$ cat config.mk
export PLATFORM = asap7
export DESIGN_NAME = conv_mac_sched
export DESIGN_NICKNAME = d
export VERILOG_FILES = /design/src/rtl/conv_mac_sched.sv
export SDC_FILE = /design/constraint.sdc
export NUM_CORES = 1
export LEC_CHECK = 0
export BUFFER_PORTS_ARGS = -buffer_cell BUFx4_ASAP7_75t_R
export CAP_MARGIN = 15
export CELL_PAD_IN_SITES_DETAIL_PLACEMENT = 2
export CELL_PAD_IN_SITES_GLOBAL_PLACEMENT = 2
export CORE_MARGIN = 1
export CORE_UTILIZATION = 30
export CORNER = TC
export CTS_BUF_LIST = BUFx8_ASAP7_75t_R
export CTS_CLUSTER_SIZE = 10
export DETAILED_ROUTE_END_ITERATION = 7
export PLACE_DENSITY_LB_ADDON = 0.1
export SYNTH_ARGS = -nofsm -noshare
export SYNTH_HDL_FRONTEND = slang
export SYNTH_SLANG_ARGS = --single-unit
$ cat constraint.sdc
# times in ps, capacitances in fF
create_clock -name clk -period 1070 [get_ports clk]
set_clock_uncertainty 15 [all_clocks]
set_input_delay 214 -clock clk [delete_from_list [all_inputs] [get_ports clk]]
set_output_delay 214 -clock clk [all_outputs]
set_load 1 [all_outputs]
$ cat src/rtl/conv_mac_sched.sv
// conv_mac_sched
//   Sequencer for a P-lane convolution MAC array. Once the x buffer holds a
//   full LENX-sample vector, the NOUT = LENX-LENF+1 outputs are processed in
//   groups of P. For each group the block:
//     - issues the shared coefficient addresses and the per-lane x addresses,
//     - drives the accumulator clear/enable,
//     - hands the finished group to the output buffer with a valid/ready handshake.
//   After the last group it releases the x buffer.
//
// Ports
//   clk        clock
//   reset      synchronous reset, active low (0 = reset)
//   x_full     x buffer holds LENX valid samples (looked at only while idle)
//   x_release  one-cycle pulse that frees the x buffer
//   addr_x     per-lane x read address, lane k at [k*ADDRX +: ADDRX]
//   addr_f     coefficient ROM address, shared by all lanes
//   en_acc     MAC accumulate, one cycle behind the address issue
//   clr_acc    MAC accumulator clear
//   wr_valid   group result ready for the output buffer
//   wr_ready   output buffer accepts the group
//   wr_base    output index of lane 0 for the current group
//   wr_mask    bit k set when wr_base+k is a real output (< NOUT)
//   busy       high whenever the sequencer is not idle
//   vec_done   one-cycle pulse after the last group is accepted
module conv_mac_sched #(
    parameter int LENX  = 64,
    parameter int LENF  = 33,
    parameter int P     = 8,
    parameter int ADDRX = 6,
    parameter int ADDRF = 6
) (
    input  logic                 clk,
    input  logic                 reset,
    input  logic                 x_full,
    output logic                 x_release,
    output logic [P*ADDRX-1:0]   addr_x,
    output logic [ADDRF-1:0]     addr_f,
    output logic                 en_acc,
    output logic                 clr_acc,
    output logic                 wr_valid,
    input  logic                 wr_ready,
    output logic [ADDRX-1:0]     wr_base,
    output logic [P-1:0]         wr_mask,
    output logic                 busy,
    output logic                 vec_done
);

    localparam int NOUT = LENX - LENF + 1;
    // One extra bit so base+k+tap can exceed LENX-1 before the clamp.
    localparam int BW   = ADDRX + 1;

    typedef enum logic [2:0] {
        S_IDLE,
        S_SETUP,
        S_ISSUE,
        S_DRAIN1,
        S_DRAIN2,
        S_WRITE,
        S_DONE
    } state_t;

    state_t               state_q, state_d;
    logic [BW-1:0]        base_q, base_d;
    logic [ADDRF-1:0]     tap_q, tap_d;

    logic [P*ADDRX-1:0]   addr_x_q, addr_x_d;
    logic [ADDRF-1:0]     addr_f_q, addr_f_d;
    logic                 en_acc_q, en_acc_d;
    logic                 clr_acc_q, clr_acc_d;
    logic                 wr_valid_q, wr_valid_d;
    logic [ADDRX-1:0]     wr_base_q, wr_base_d;
    logic [P-1:0]         wr_mask_q, wr_mask_d;
    logic                 busy_q, busy_d;
    logic                 x_release_q, x_release_d;
    logic                 vec_done_q, vec_done_d;

    // Lane k reads x[min(base+k+tap, LENX-1)]. Lanes past the end of the
    // vector still get a legal address; their results are masked off.
    function automatic logic [P*ADDRX-1:0] lane_addrs(input logic [BW-1:0]    base,
                                                      input logic [ADDRF-1:0] tap);
        logic [P*ADDRX-1:0] a;
        logic [BW-1:0]      s;
        a = '0;
        for (int k = 0; k < P; k++) begin
            s = base + BW'(k) + BW'(tap);
            if (s > BW'(LENX - 1)) begin
                s = BW'(LENX - 1);
            end
            a[k*ADDRX +: ADDRX] = s[ADDRX-1:0];
        end
        return a;
    endfunction

    function automatic logic [P-1:0] group_mask(input logic [BW-1:0] base);
        logic [P-1:0] m;
        m = '0;
        for (int k = 0; k < P; k++) begin
            m[k] = (int'(base) + k) < NOUT;
        end
        return m;
    endfunction

    always_comb begin
        state_d = state_q;
        base_d  = base_q;
        tap_d   = tap_q;

        case (state_q)
            S_IDLE: begin
                if (x_full) begin
                    state_d = S_SETUP;
                    base_d  = '0;
                end
            end
            S_SETUP: begin
                state_d = S_ISSUE;
                tap_d   = '0;
            end
            S_ISSUE: begin
                if (tap_q == ADDRF'(LENF - 1)) begin
                    state_d = S_DRAIN1;
                end else begin
                    tap_d = tap_q + 1'b1;
                end
            end
            S_DRAIN1: state_d = S_DRAIN2;
            S_DRAIN2: state_d = S_WRITE;
            S_WRITE: begin
                if (wr_ready) begin
                    base_d  = base_q + BW'(P);
                    state_d = (base_d < BW'(NOUT)) ? S_SETUP : S_DONE;
                end
            end
            S_DONE: begin
                state_d = S_IDLE;
                base_d  = '0;
            end
            default: state_d = S_IDLE;
        endcase

        // Outputs are registered: they are derived here from the next state
        // so that each output lines up with the state it belongs to.
        x_release_d = 1'b0;
        vec_done_d  = 1'b0;
        clr_acc_d   = 1'b0;
        wr_valid_d  = 1'b0;
        // Read data for an address issued in ISSUE arrives one cycle later.
        en_acc_d    = (state_q == S_ISSUE);
        busy_d      = (state_d != S_IDLE);
        addr_x_d    = addr_x_q;
        addr_f_d    = addr_f_q;
        wr_base_d   = wr_base_q;
        wr_mask_d   = wr_mask_q;

        case (state_d)
            S_IDLE: begin
                clr_acc_d = 1'b1;
                addr_x_d  = '0;
                addr_f_d  = '0;
                wr_base_d = '0;
                wr_mask_d = '0;
            end
            S_SETUP: begin
                clr_acc_d = 1'b1;
                addr_x_d  = '0;
                addr_f_d  = '0;
                wr_base_d = base_d[ADDRX-1:0];
                wr_mask_d = group_mask(base_d);
            end
            S_ISSUE: begin
                addr_f_d = tap_d;
                addr_x_d = lane_addrs(base_d, tap_d);
            end
            S_WRITE: begin
                wr_valid_d = 1'b1;
            end
            S_DONE: begin
                x_release_d = 1'b1;
                vec_done_d  = 1'b1;
                clr_acc_d   = 1'b1;
                addr_x_d    = '0;
                addr_f_d    = '0;
                wr_base_d   = '0;
                wr_mask_d   = '0;
            end
            default: begin
                // DRAIN: addresses frozen, accumulator keeps running.
            end
        endcase
    end

    always_ff @(posedge clk) begin
        if (!reset) begin
            state_q     <= S_IDLE;
            base_q      <= '0;
            tap_q       <= '0;
            addr_x_q    <= '0;
            addr_f_q    <= '0;
            en_acc_q    <= 1'b0;
            clr_acc_q   <= 1'b1;
            wr_valid_q  <= 1'b0;
            wr_base_q   <= '0;
            wr_mask_q   <= '0;
            busy_q      <= 1'b0;
            x_release_q <= 1'b0;
            vec_done_q  <= 1'b0;
        end else begin
            state_q     <= state_d;
            base_q      <= base_d;
            tap_q       <= tap_d;
            addr_x_q    <= addr_x_d;
            addr_f_q    <= addr_f_d;
            en_acc_q    <= en_acc_d;
            clr_acc_q   <= clr_acc_d;
            wr_valid_q  <= wr_valid_d;
            wr_base_q   <= wr_base_d;
            wr_mask_q   <= wr_mask_d;
            busy_q      <= busy_d;
            x_release_q <= x_release_d;
            vec_done_q  <= vec_done_d;
        end
    end

    assign addr_x    = addr_x_q;
    assign addr_f    = addr_f_q;
    assign en_acc    = en_acc_q;
    assign clr_acc   = clr_acc_q;
    assign wr_valid  = wr_valid_q;
    assign wr_base   = wr_base_q;
    assign wr_mask   = wr_mask_q;
    assign busy      = busy_q;
    assign x_release = x_release_q;
    assign vec_done  = vec_done_q;

endmodule

==> results of run 1 <==
-- registers in the layout, indices dropped and copies added, names as in the netlist, 3 cells and up --
name	count
tap_q	6
addr_x	48
addr_f	6
base_q	7
state_q	3
wr_mask	8
wr_base	5
-- layout make-up --
class	count	area (µm²)	share of cell area
multi-input cells	439	49.22	0.5258
flip-flops and latches	88	25.66	0.2741
repair buffers	78	7.932	0.08472
inverters	117	5.176	0.05529
well taps	122	3.558	0.03800
clock buffers	10	1.750	0.01869
clock inverters	4	0.2770	0.002959
tie cells	1	0.04374	0.0004672
-- layer usage --
layer  up-vias  share of wire  wire [µm]  GRT usage
M7           -              0          0          0
M6           0              0          0          0
M5           0          0.021         46    0.01679
M4          52          0.039         85    0.01580
M3         187           0.53       1168     0.1736
M2        3405           0.41        903     0.1682
M1        2384              -          -          -
-- power groups by stage --
stage,clock network [µW],registers [µW],logic (µW)
floorplan,0,109,33.0
global route,72.6,107,42.6
detailed placement,0,111,40.7
global placement,0,111,40.4
CTS,70.0,107,40.9
finish,68.0,107,40.1
-- synthesized netlist by cell type, types with 13 or more instances --
master,count,area share
OA211x2,26,0.036
OR3x1,23,0.024
AND2x2,28,0.029
AO21x1,70,0.073
INVx1,114,0.060
BUFx2,24,0.021
DFFHQNx1,88,0.31
XNOR2x2,33,0.063
AO32x1,19,0.026
AND3x1,26,0.027
OR2x2,13,0.014
AOI21x1,22,0.031
OA21x2,40,0.049
OR4x1,13,0.016
NAND2x1,27,0.028
NOR2x1,26,0.027
-- worst max-delay path by stage --
stage / to / slack [ps] / cells after the start
3_5_place_dp: addr_x[29] / 286 / 13
2_1_floorplan: addr_x[41] / 388 / 13
4_1_cts: addr_x[29] / 312 / 12
3_3_place_gp: addr_x[29] / 303 / 13
6_report: addr_x[29] / 310 / 12
5_1_grt: addr_x[29] / 276 / 12
-- worst reg2reg max path, stage by stage, from the launching register on --
cell and delay, ps:
DFFHQNx1 130, INVx1 100, OR5x1 65, NAND2x1 27, AND2x2 31, INVx1 13
FAx1 74, INVx1 54, OR5x1 70, NAND2x1 37, AO21x1 60, AO221x1 43
AO32x1 26
-- cell families after synthesis --
logic type | Yosys count | synth area share
AO/OA/AOI/OAI | 212 | 0.2874
XOR/XNOR | 42 | 0.08088
adder cells (fa/ha/maj) | 12 | 0.02754
buffers and inverters | 157 | 0.1042
flip-flops | 88 | 0.3068
other | 1 | 0.0005229
AND/OR/NAND/NOR | 173 | 0.1926
-- cell usage in the layout (no fill, tap or decap), types with 23 or more instances in the layout --
cell,n
INVx1,115
XNOR2x2,33
AND2x2,28
AND3x1,26
OR3x1,23
OA21x2,40
OA211x2,26
DFFHQNx1,88
NOR2x1,26
NAND2x1,27
BUFx4,76
AO21x1,70
-- per-stage QoR --
stage | utilization | instance area [µm²]
final | 0.3418 | 93.62
after global routing | 0.3418 | 93.62
after CTS | 0.3418 | 93.62
after detailed placement | 0.3344 | 91.59
after global placement | 0.3344 | 91.59
after floorplan | - | 83.65
==> results.py, run 1 <==
metrics = {
    "hold_path": {
        "hold_path_depth": 1,
        "hold_start": "addr_x[35]",
        "worstHoldEndpoint": "addr_x[35]",
        "worstHoldPathType": "flop to flop",
    },
    "place": {
        "placed_cells": 845,
        "port_buffers": 76,
        "dp_slack_ps": 285.6,
        "routabilityCongestion": 0.5830,
        "post-dp-hpwl_um": 1739,
    },
    "logic_synthesis": {
        "postSynthAreaPerCell_um2": 0.1221,
        "yosys_most_used_dff": "DFFHQNx1",
        "ys_seq_area_frac": 0.3068,
        "netlist_instances": 685,
        "syn_area_um2": 83.65,
        "synth-seq-cells": 88,
        "ys_types": 42,
        "syn_nets": 699,
        "ys_warn_count": 1,
        "ys_async_sr_fraction": 0,
    },
    "setup_path": {
        "cp.required_ps": 1096,
        "worstSetupPathType": "flop to flop",
        "startpoint": "state_q[1]",
        "crit_buf_inv": 3,
        "crit_arrival_ps": 786,
        "crit_top_cell": "INVx1",
        "crit_chain": "INVx1 -> OR5x1 -> NAND2x1 -> AND2x2 -> INVx1 -> FAx1 -> INVx1 -> OR5x1 -> NAND2x1 -> AO21x1 -> AO221x1 -> AO32x1",
        "r2r-end": "addr_x[29]",
        "cp_top_family": "simple AND/OR/NAND/NOR gates",
        "critPathLaunchType": "flop",
        "r2r-start": "state_q[1]",
        "r2r_slack_ps": 310,
        "critPathCaptureType": "flop",
        "cpMaxStageDelayCell": "DFFHQNx1",
        "rr_worst_depth": 12,
        "slowest_delay_ps": 130,
        "cp_max_fo": 22,
    },
    "floorplanning": {
        "die_y_um": 18.70,
        "placeableCoreArea_um2": 273.9,
        "io_pins": 78,
        "die_x_um": 18.70,
        "initial_core_util": 0.3054,
        "dieArea_um2": 349.6,
        "row_count": 61,
    },
    "finish": {
        "nets": 748,
        "drive_above_1_share": 0.3541,
        "syn_to_final_growth_pct": 11.92,
        "n_fill_cell": 1607,
        "final_cells": 859,
        "antenna_cells": 0,
    },
    "clocking": {
        "clk_latency_ps": 56,
        "post-cts-setup-buffer-count": 0,
        "cts_buffer_depth": 2,
        "cts_tree": "done",
        "clkSlewWorstSetupHoldPaths_ps": 20,
        "root_buffer": "BUFx8",
        "hold_buffers": 0,
        "clock_sinks": 88,
        "cts_buffers": 9,
        "htreeDepth": 3,
        "cts-resized-gates": 0,
    },
    "power_and_ir_drop": {
        "p_sw_frac": 0.2805,
        "ir_worst_vdd_mv": 0.7987,
        "clkPwrFrac": 0.316,
        "power_leakage_uw": 0.09860,
        "power_frac_seq": 0.498,
        "p_sw_uw": 60.39,
        "power_uw": 215.3,
        "powerDensity_nw_per_um2": 2300,
        "power_frac_comb": 0.186,
        "intPower_uw": 154.8,
    },
    "sta": {
        "rsz0062_at_grt": "no",
        "setup_violations": 0,
        "fmax_mhz": 1316,
        "timing.slew.headroom": 0.3397,
        "worst_slack_ps": 310.1,
        "worst_hold_slack_ps": 36.92,
        "tns_ps": 0,
        "hold_viol": 0,
        "period_share": 0.7102,
        "max_slew.worst_pin.slew_ps": 211.3,
        "drv_slew": 0,
        "timing.final.crit_period_ps": 759.9,
    },
    "route": {
        "num_vias": 6028,
        "vias_per_cell": 7.017,
        "wl_per_cell_um": 2.566,
        "ant_nets": 0,
        "drc": 0,
        "drt_iter0_drc": 156,
        "routed_wl_um": 2204,
        "drt-pass1-iter-count": 4,
    },
    "global_route": {
        "grt_pass1_wl_um": 3376,
        "grt_pass1_vias": 6104,
        "track_usage": 0.07771,
        "grt_overflow": 0,
        "grt_max_degree": 43,
    },
    "outcome": {
        "status": "finished clean",
    },
    "flow_run": {
        "drv_cap": 0,
    },
}
Note: power is estimated with default switching activity, not from simulation.
==> run 2, diff against run 1 <==
--- a/config.mk
+++ b/config.mk
@@ -5,6 +5,7 @@
 export SDC_FILE = /design/constraint.sdc
 export NUM_CORES = 1
 export LEC_CHECK = 0
+export ABC_AREA = 1
 export BUFFER_PORTS_ARGS = -buffer_cell BUFx4_ASAP7_75t_R
 export CAP_MARGIN = 15
 export CELL_PAD_IN_SITES_DETAIL_PLACEMENT = 2
==> constraint.sdc (replaced) <==
# times in ps, capacitances in fF
create_clock -name clk -period 730 [get_ports clk]
set_clock_uncertainty 15 [all_clocks]
set_input_delay 146 -clock clk [delete_from_list [all_inputs] [get_ports clk]]
set_output_delay 146 -clock clk [all_outputs]
set_load 1 [all_outputs]
==> run 2 against run 1 <==
Net effect:
- final cell count is 0.81% higher
- utilization is 0.99 points higher
- area after synthesis is 2.2% lower
- non-clock buffer count is 6 higher
- sequential share of layout area is 0.064 points lower
- clock power is 49% higher
- first-iteration DRC count is 53% lower
- sequential power is 46% higher
- synthesized cell count is 2.0% lower
- via count is 8.9% lower
==> results.py, run 2 <==
metrics = {
    "outcome": {
        "status": "finished clean",
    },
    "floorplanning": {
        "dieArea_um2": 342.7,
        "placeableCoreArea_um2": 266.8,
        "initial_core_util": 0.3066,
        "die_y_um": 18.51,
        "io_pins": 78,
        "die_x_um": 18.51,
        "row_count": 60,
    },
    "global_route": {
        "track_usage": 0.07107,
        "grt_max_degree": 43,
        "grt_pass1_wl_um": 3063,
        "grt_overflow": 0,
        "grt_pass1_vias": 5554,
    },
    "power_and_ir_drop": {
        "power_uw": 330.8,
        "powerDensity_nw_per_um2": 3525,
        "power_leakage_uw": 0.09363,
        "ir_worst_vdd_mv": 1.054,
    },
    "logic_synthesis": {
        "syn_area_um2": 81.79,
        "netlist_top_cells_area": "DFFHQNx1 (31%), OAI21x1 (10%), NAND2x1 (9.8%), AOI21x1 (9.6%), INVx1 (6.4%)",
        "ys_warn_count": 1,
        "ys_seq_area_frac": 0.3137,
        "ys_async_sr_fraction": 0,
        "synth_top_area_frac": 0.3137,
        "syn_nets": 685,
        "yosys_most_used_dff": "DFFHQNx1",
        "synth_top_cell_by_area": "DFFHQNx1",
        "ys_types": 34,
        "postSynthAreaPerCell_um2": 0.1219,
        "synth-seq-cells": 88,
        "ys_top_cells_by_count": "INVx1 (120), NAND2x1 (92), DFFHQNx1 (88)",
        "yosys.cell_count.top_type": "INVx1",
        "netlist_instances": 671,
    },
    "route": {
        "wl_m2_um": 940,
        "vias_per_cell": 6.343,
        "routed_wl_um": 1955,
        "num_vias": 5493,
        "drt-pass1-iter-count": 3,
        "wl_per_cell_um": 2.258,
        "route.m4.wl_um": 96,
        "dr_wl_m3_um": 878,
        "drc": 0,
        "drt_iter0_drc": 73,
        "ant_nets": 0,
    },
    "finish": {
        "final_cell_mix": "INVx1 (118), NAND2x1 (92), DFFHQNx1 (88)",
        "final_common_cell": "INVx1",
        "antenna_cells": 0,
        "n_fill_cell": 1570,
        "nets": 755,
        "largest_reg_flops": 48,
        "syn_to_final_growth_pct": 14.72,
        "drive_above_1_share": 0.2775,
        "final_cells": 866,
    },
    "sta": {
        "max_slew.worst_pin.slew_ps": 225.8,
        "hold_viol": 0,
        "drv_slew": 0,
        "rsz0062_at_grt": "no",
        "fmax_mhz": 1544,
        "timing.final.crit_period_ps": 647.5,
        "setup_violations": 0,
        "tns_ps": 0,
        "period_share": 0.8870,
        "worst_slack_ps": 82.46,
        "timing.slew.headroom": 0.2944,
    },
    "hold_path": {
        "worstHoldPathType": "flop to flop",
    },
    "clocking": {
        "htreeDepth": 3,
        "cts_buffer_depth": 2,
        "cts_buffers": 9,
        "post-cts-setup-buffer-count": 0,
        "cts_tree": "done",
        "root_buffer": "BUFx8",
        "cts-resized-gates": 0,
        "hold_buffers": 0,
        "clk_latency_ps": 56,
        "clkSlewWorstSetupHoldPaths_ps": 18,
        "clock_sinks": 88,
    },
    "setup_path": {
        "crit_chain": "NAND2x2 -> NOR2x2 -> AOI21x1 -> NOR2x1 -> OAI21x1 -> AND2x2 -> INVx1 -> FAx1 -> INVx1 -> NOR2x1 -> AOI21x1 -> XOR2x2 -> OAI21x1 -> AOI21x1",
        "crit_arrival_ps": 671,
        "cp_top_family": "simple AND/OR/NAND/NOR gates",
        "cpMaxStageDelayCell": "DFFHQNx1",
        "critPathCaptureType": "flop",
        "critPathLaunchType": "flop",
        "slowest_delay_ps": 96,
        "cp.required_ps": 754,
        "crit_top_cell": "AOI21x1",
        "crit_buf_inv": 2,
        "cp_max_fo": 9,
        "worstSetupPathType": "flop to flop",
    },
    "place": {
        "post-dp-hpwl_um": 1587,
        "dp_slack_ps": 49.56,
        "placed_cells": 850,
        "routabilityCongestion": 0.5446,
        "port_buffers": 76,
    },
    "flow_run": {
        "drv_cap": 0,
    },
}
run 2: cell count changes after synthesis, sizes merged, moves of 32 or more:
cell	before	now
AO21	71	21
AOI21	22	67
NAND2	28	104
OA21	40	8
OAI21	9	72
run 2: cell families after synthesis:
kind of cell | after synthesis | share of synthesized area
compound gates | 185 | 0.2570
xor+xnor | 40 | 0.07843
fa+ha+maj | 10 | 0.02496
buf+inv | 153 | 0.09804
flops | 88 | 0.3137
other cells | 1 | 0.0005348
simple gates | 194 | 0.2273
run 2: per-stage QoR:
| stage | area (µm²) | utilization | hold WS, ps |
|---|---|---|---|
| 3_5_place_dp | 91.68 | 0.3436 | 49.64 |
| 4_1_cts | 93.84 | 0.3517 | 50.20 |
| 5_1_grt | 93.84 | 0.3517 | 54.19 |
| 2_1_floorplan | 81.79 | - | 50.31 |
| 6_report | 93.84 | 0.3517 | 49.81 |
| 3_3_place_gp | 91.68 | 0.3436 | 49.94 |
run 2: cell type report:
cell class                      count  area, µm²  area share
Multi-Input combinational cell    429      48.07      0.5123
Sequential cell                    88      25.66      0.2735
Timing Repair Buffer               84      8.573     0.09136
Inverter                          128      5.832     0.06215
Tap cell                          120      3.499     0.03729
Clock buffer                       10      1.750     0.01865
Clock inverter                      6     0.4082    0.004351
Tie cell                            1    0.04374   0.0004661
run 2: worst reg2reg max path: stages, from the launching register on:
cell and delay (ps):
DFFHQNx1 96, NAND2x2 49, NOR2x2 27, AOI21x1 33
NOR2x1 24, OAI21x1 40, AND2x2 34, INVx1 12
FAx1 65, INVx1 57, NOR2x1 62, AOI21x1 24
XOR2x2 58, OAI21x1 21, AOI21x1 15
run 2: final timing paths:
| check | slack, ps | end | depth (start not counted) | startpoint |
|---|---|---|---|---|
| setup reg to reg | 82 | addr_x[46] | 14 | state_q[1] |
| hold / removal | 50 | wr_mask[5] | 2 | wr_mask[5] |
| setup / recovery | 82 | addr_x[46] | 14 | state_q[1] |
| hold reg to reg | 50 | wr_mask[5] | 2 | wr_mask[5] |
run 2: routing by layer:
| metal | vias to the layer above | part of all wire | global-route usage |
|---|---|---|---|
| M1 | 2211 | - | - |
| M2 | 3098 | 0.48 | 0.1811 |
| M3 | 142 | 0.45 | 0.1316 |
| M4 | 42 | 0.049 | 0.02057 |
| M5 | 0 | 0.019 | 0.01444 |
| M6 | 0 | 0 | 0 |
| M7 | - | 0 | 0 |
run 2: power breakdown:
part	switching, µW	total, µW	internal, µW
logic	49.5	73.9	24.3
clock network	52.0	101	49.3
registers	3.34	156	152
total	105	331	226
==> run 3, diff against run 2 <==
--- a/config.mk
+++ b/config.mk
@@ -17,6 +17,7 @@
 export CTS_CLUSTER_SIZE = 10
 export DETAILED_ROUTE_END_ITERATION = 7
 export PLACE_DENSITY_LB_ADDON = 0.1
+export RECOVER_POWER = 50
 export SYNTH_ARGS = -nofsm -noshare
 export SYNTH_HDL_FRONTEND = slang
 export SYNTH_SLANG_ARGS = --single-unit
==> run 3 against run 2 <==
Net effect:
- critical path type unchanged
- worst hold slack is essentially flat
- worst setup slack lost 19 ps
- largest power group unchanged
- critical endpoint unchanged
- first-iteration DRC count decreased by 5.5%
- final area decreased by 0.28%
==> results.py, run 3 (same netlist as run 2, synthesis figures left out) <==
metrics = {
    "outcome": {
        "status": "finished clean",
    },
    "finish": {
        "final_cell_mix": "INVx1 (119), NAND2x1 (95), DFFHQNx1 (88)",
        "drive_above_1_share": 0.2708,
        "n_fill_cell": 1573,
        "final_cell_area_um2": 93.57,
        "seqCellArea_um2": 25.66,
        "syn_to_final_growth_pct": 14.40,
        "antenna_cells": 0,
        "largest_reg_flops": 48,
        "final_common_cell": "INVx1",
        "multiInputGateArea_um2": 47.84,
        "nets": 755,
    },
    "sta": {
        "tns_ps": 0,
        "max_slew.worst_pin.slew_ps": 223.2,
        "timing.slew.headroom": 0.3024,
        "hold_viol": 0,
        "period_share": 0.9125,
        "worst_hold_slack_ps": 49.79,
        "drv_slew": 0,
        "rsz0062_at_grt": "no",
        "timing.final.crit_period_ps": 666.1,
        "fmax_mhz": 1501,
        "setup_violations": 0,
    },
    "route": {
        "vias_per_cell": 6.409,
        "wl_per_cell_um": 2.259,
        "drt_iter0_drc": 69,
        "wl_m2_um": 938,
        "num_vias": 5550,
        "route.m4.wl_um": 98,
        "dr_wl_m3_um": 881,
        "drc": 0,
        "routed_wl_um": 1956,
        "ant_nets": 0,
        "drt-pass1-iter-count": 3,
    },
    "floorplanning": {
        "row_count": 60,
        "initial_core_util": 0.3066,
        "dieArea_um2": 342.7,
        "die_y_um": 18.51,
        "placeableCoreArea_um2": 266.8,
        "io_pins": 78,
        "die_x_um": 18.51,
    },
    "hold_path": {
        "worstHoldPathType": "flop to flop",
    },
    "clocking": {
        "clkSlewWorstSetupHoldPaths_ps": 19,
        "cts_tree": "done",
        "cts-resized-gates": 0,
        "cts_buffer_depth": 2,
        "post-cts-setup-buffer-count": 0,
        "cts_buffers": 9,
        "hold_buffers": 0,
        "clk_latency_ps": 56,
        "root_buffer": "BUFx8",
        "htreeDepth": 3,
        "clock_sinks": 88,
    },
    "setup_path": {
        "cp_max_fo": 9,
        "critPathCaptureType": "flop",
        "crit_arrival_ps": 690,
        "cp.required_ps": 754,
        "crit_buf_inv": 2,
        "cp_top_family": "simple AND/OR/NAND/NOR gates",
        "slowest_delay_ps": 90,
        "crit_chain": "NAND2x1 -> NOR2x2 -> AOI21x1 -> NOR2x1 -> OAI21x1 -> AND2x2 -> INVx1 -> FAx1 -> INVx1 -> NOR2x1 -> AOI21x1 -> XOR2x2 -> OAI21x1 -> AOI21x1",
        "crit_top_cell": "AOI21x1",
        "critPathLaunchType": "flop",
        "worstSetupPathType": "flop to flop",
        "cpMaxStageDelayCell": "DFFHQNx1",
    },
    "global_route": {
        "grt_pass1_vias": 5554,
        "grt_overflow": 0,
        "grt_pass1_wl_um": 3063,
        "grt_max_degree": 43,
        "track_usage": 0.07107,
    },
    "power_and_ir_drop": {
        "powerDensity_nw_per_um2": 3526,
        "power_leakage_uw": 0.09327,
        "ir_worst_vdd_mv": 1.053,
    },
    "flow_run": {
        "drv_cap": 0,
    },
    "place": {
        "routabilityCongestion": 0.5446,
        "placed_cell_area_um2": 91.68,
        "port_buffers": 76,
        "post-dp-hpwl_um": 1587,
    },
}
run 3: cell types whose count changed in the layout (fill, tap and decap cells not counted):
| cell | before | now |
|---|---|---|
| INVx1 | 118 | 119 |
| INVx3 | 3 | 2 |
| NAND2x1 | 92 | 95 |
| NAND2x2 | 12 | 9 |
| NOR2x1 | 38 | 39 |
| NOR2x2 | 7 | 6 |
run 3: stage by stage:
stage                     std cells  setup slack (ps)    util  power, µW
after floorplan                 671             129.9       -      219.2
after global placement          850             64.11  0.3436      236.4
after detailed placement        850             49.56  0.3436      236.7
after CTS                       866             81.05  0.3517      336.2
after global routing            866             38.43  0.3507      342.0
final                           866             63.86  0.3507      330.0
run 3: final timing paths:
kind | to | depth (start not counted) | startpoint | slack (ps)
max | addr_x[46] | 14 | state_q[0] | 64
max reg2reg | addr_x[46] | 14 | state_q[0] | 64
min | wr_mask[5] | 2 | wr_mask[5] | 50
min reg2reg | wr_mask[5] | 2 | wr_mask[5] | 50
run 3: cell type report:
cell class	instances	share of cell area
multi-input combinational	429	0.5112
sequential	88	0.2742
timing repair buffer	84	0.09162
inverter	128	0.06201
tap	120	0.03739
clock buffer	10	0.01870
clock inverter	6	0.004363
tie	1	0.0004674
run 3: layer usage:
layer,up-vias,track usage,part of all wire
M1,2211,-,-
M6,0,0,0
M3,153,0.1316,0.45
M5,0,0.01444,0.020
M4,46,0.02057,0.050
M7,-,0,0
M2,3140,0.1811,0.48
run 3: tightest hold or removal path, delay by kind of cell, from the launching register on:
family | cells | cell delay (ps)
AO/OA/AOI/OAI | 1 | 20
flip-flops | 1 | 49
buffers and inverters | 1 | 10
run 3: power breakdown:
| group | switching, µW | internal (µW) |
|---|---|---|
| Clock | 52.0 | 49.3 |
| Sequential | 3.17 | 152 |
| Combinational | 49.2 | 24.0 |
| Total | 104 | 226 |
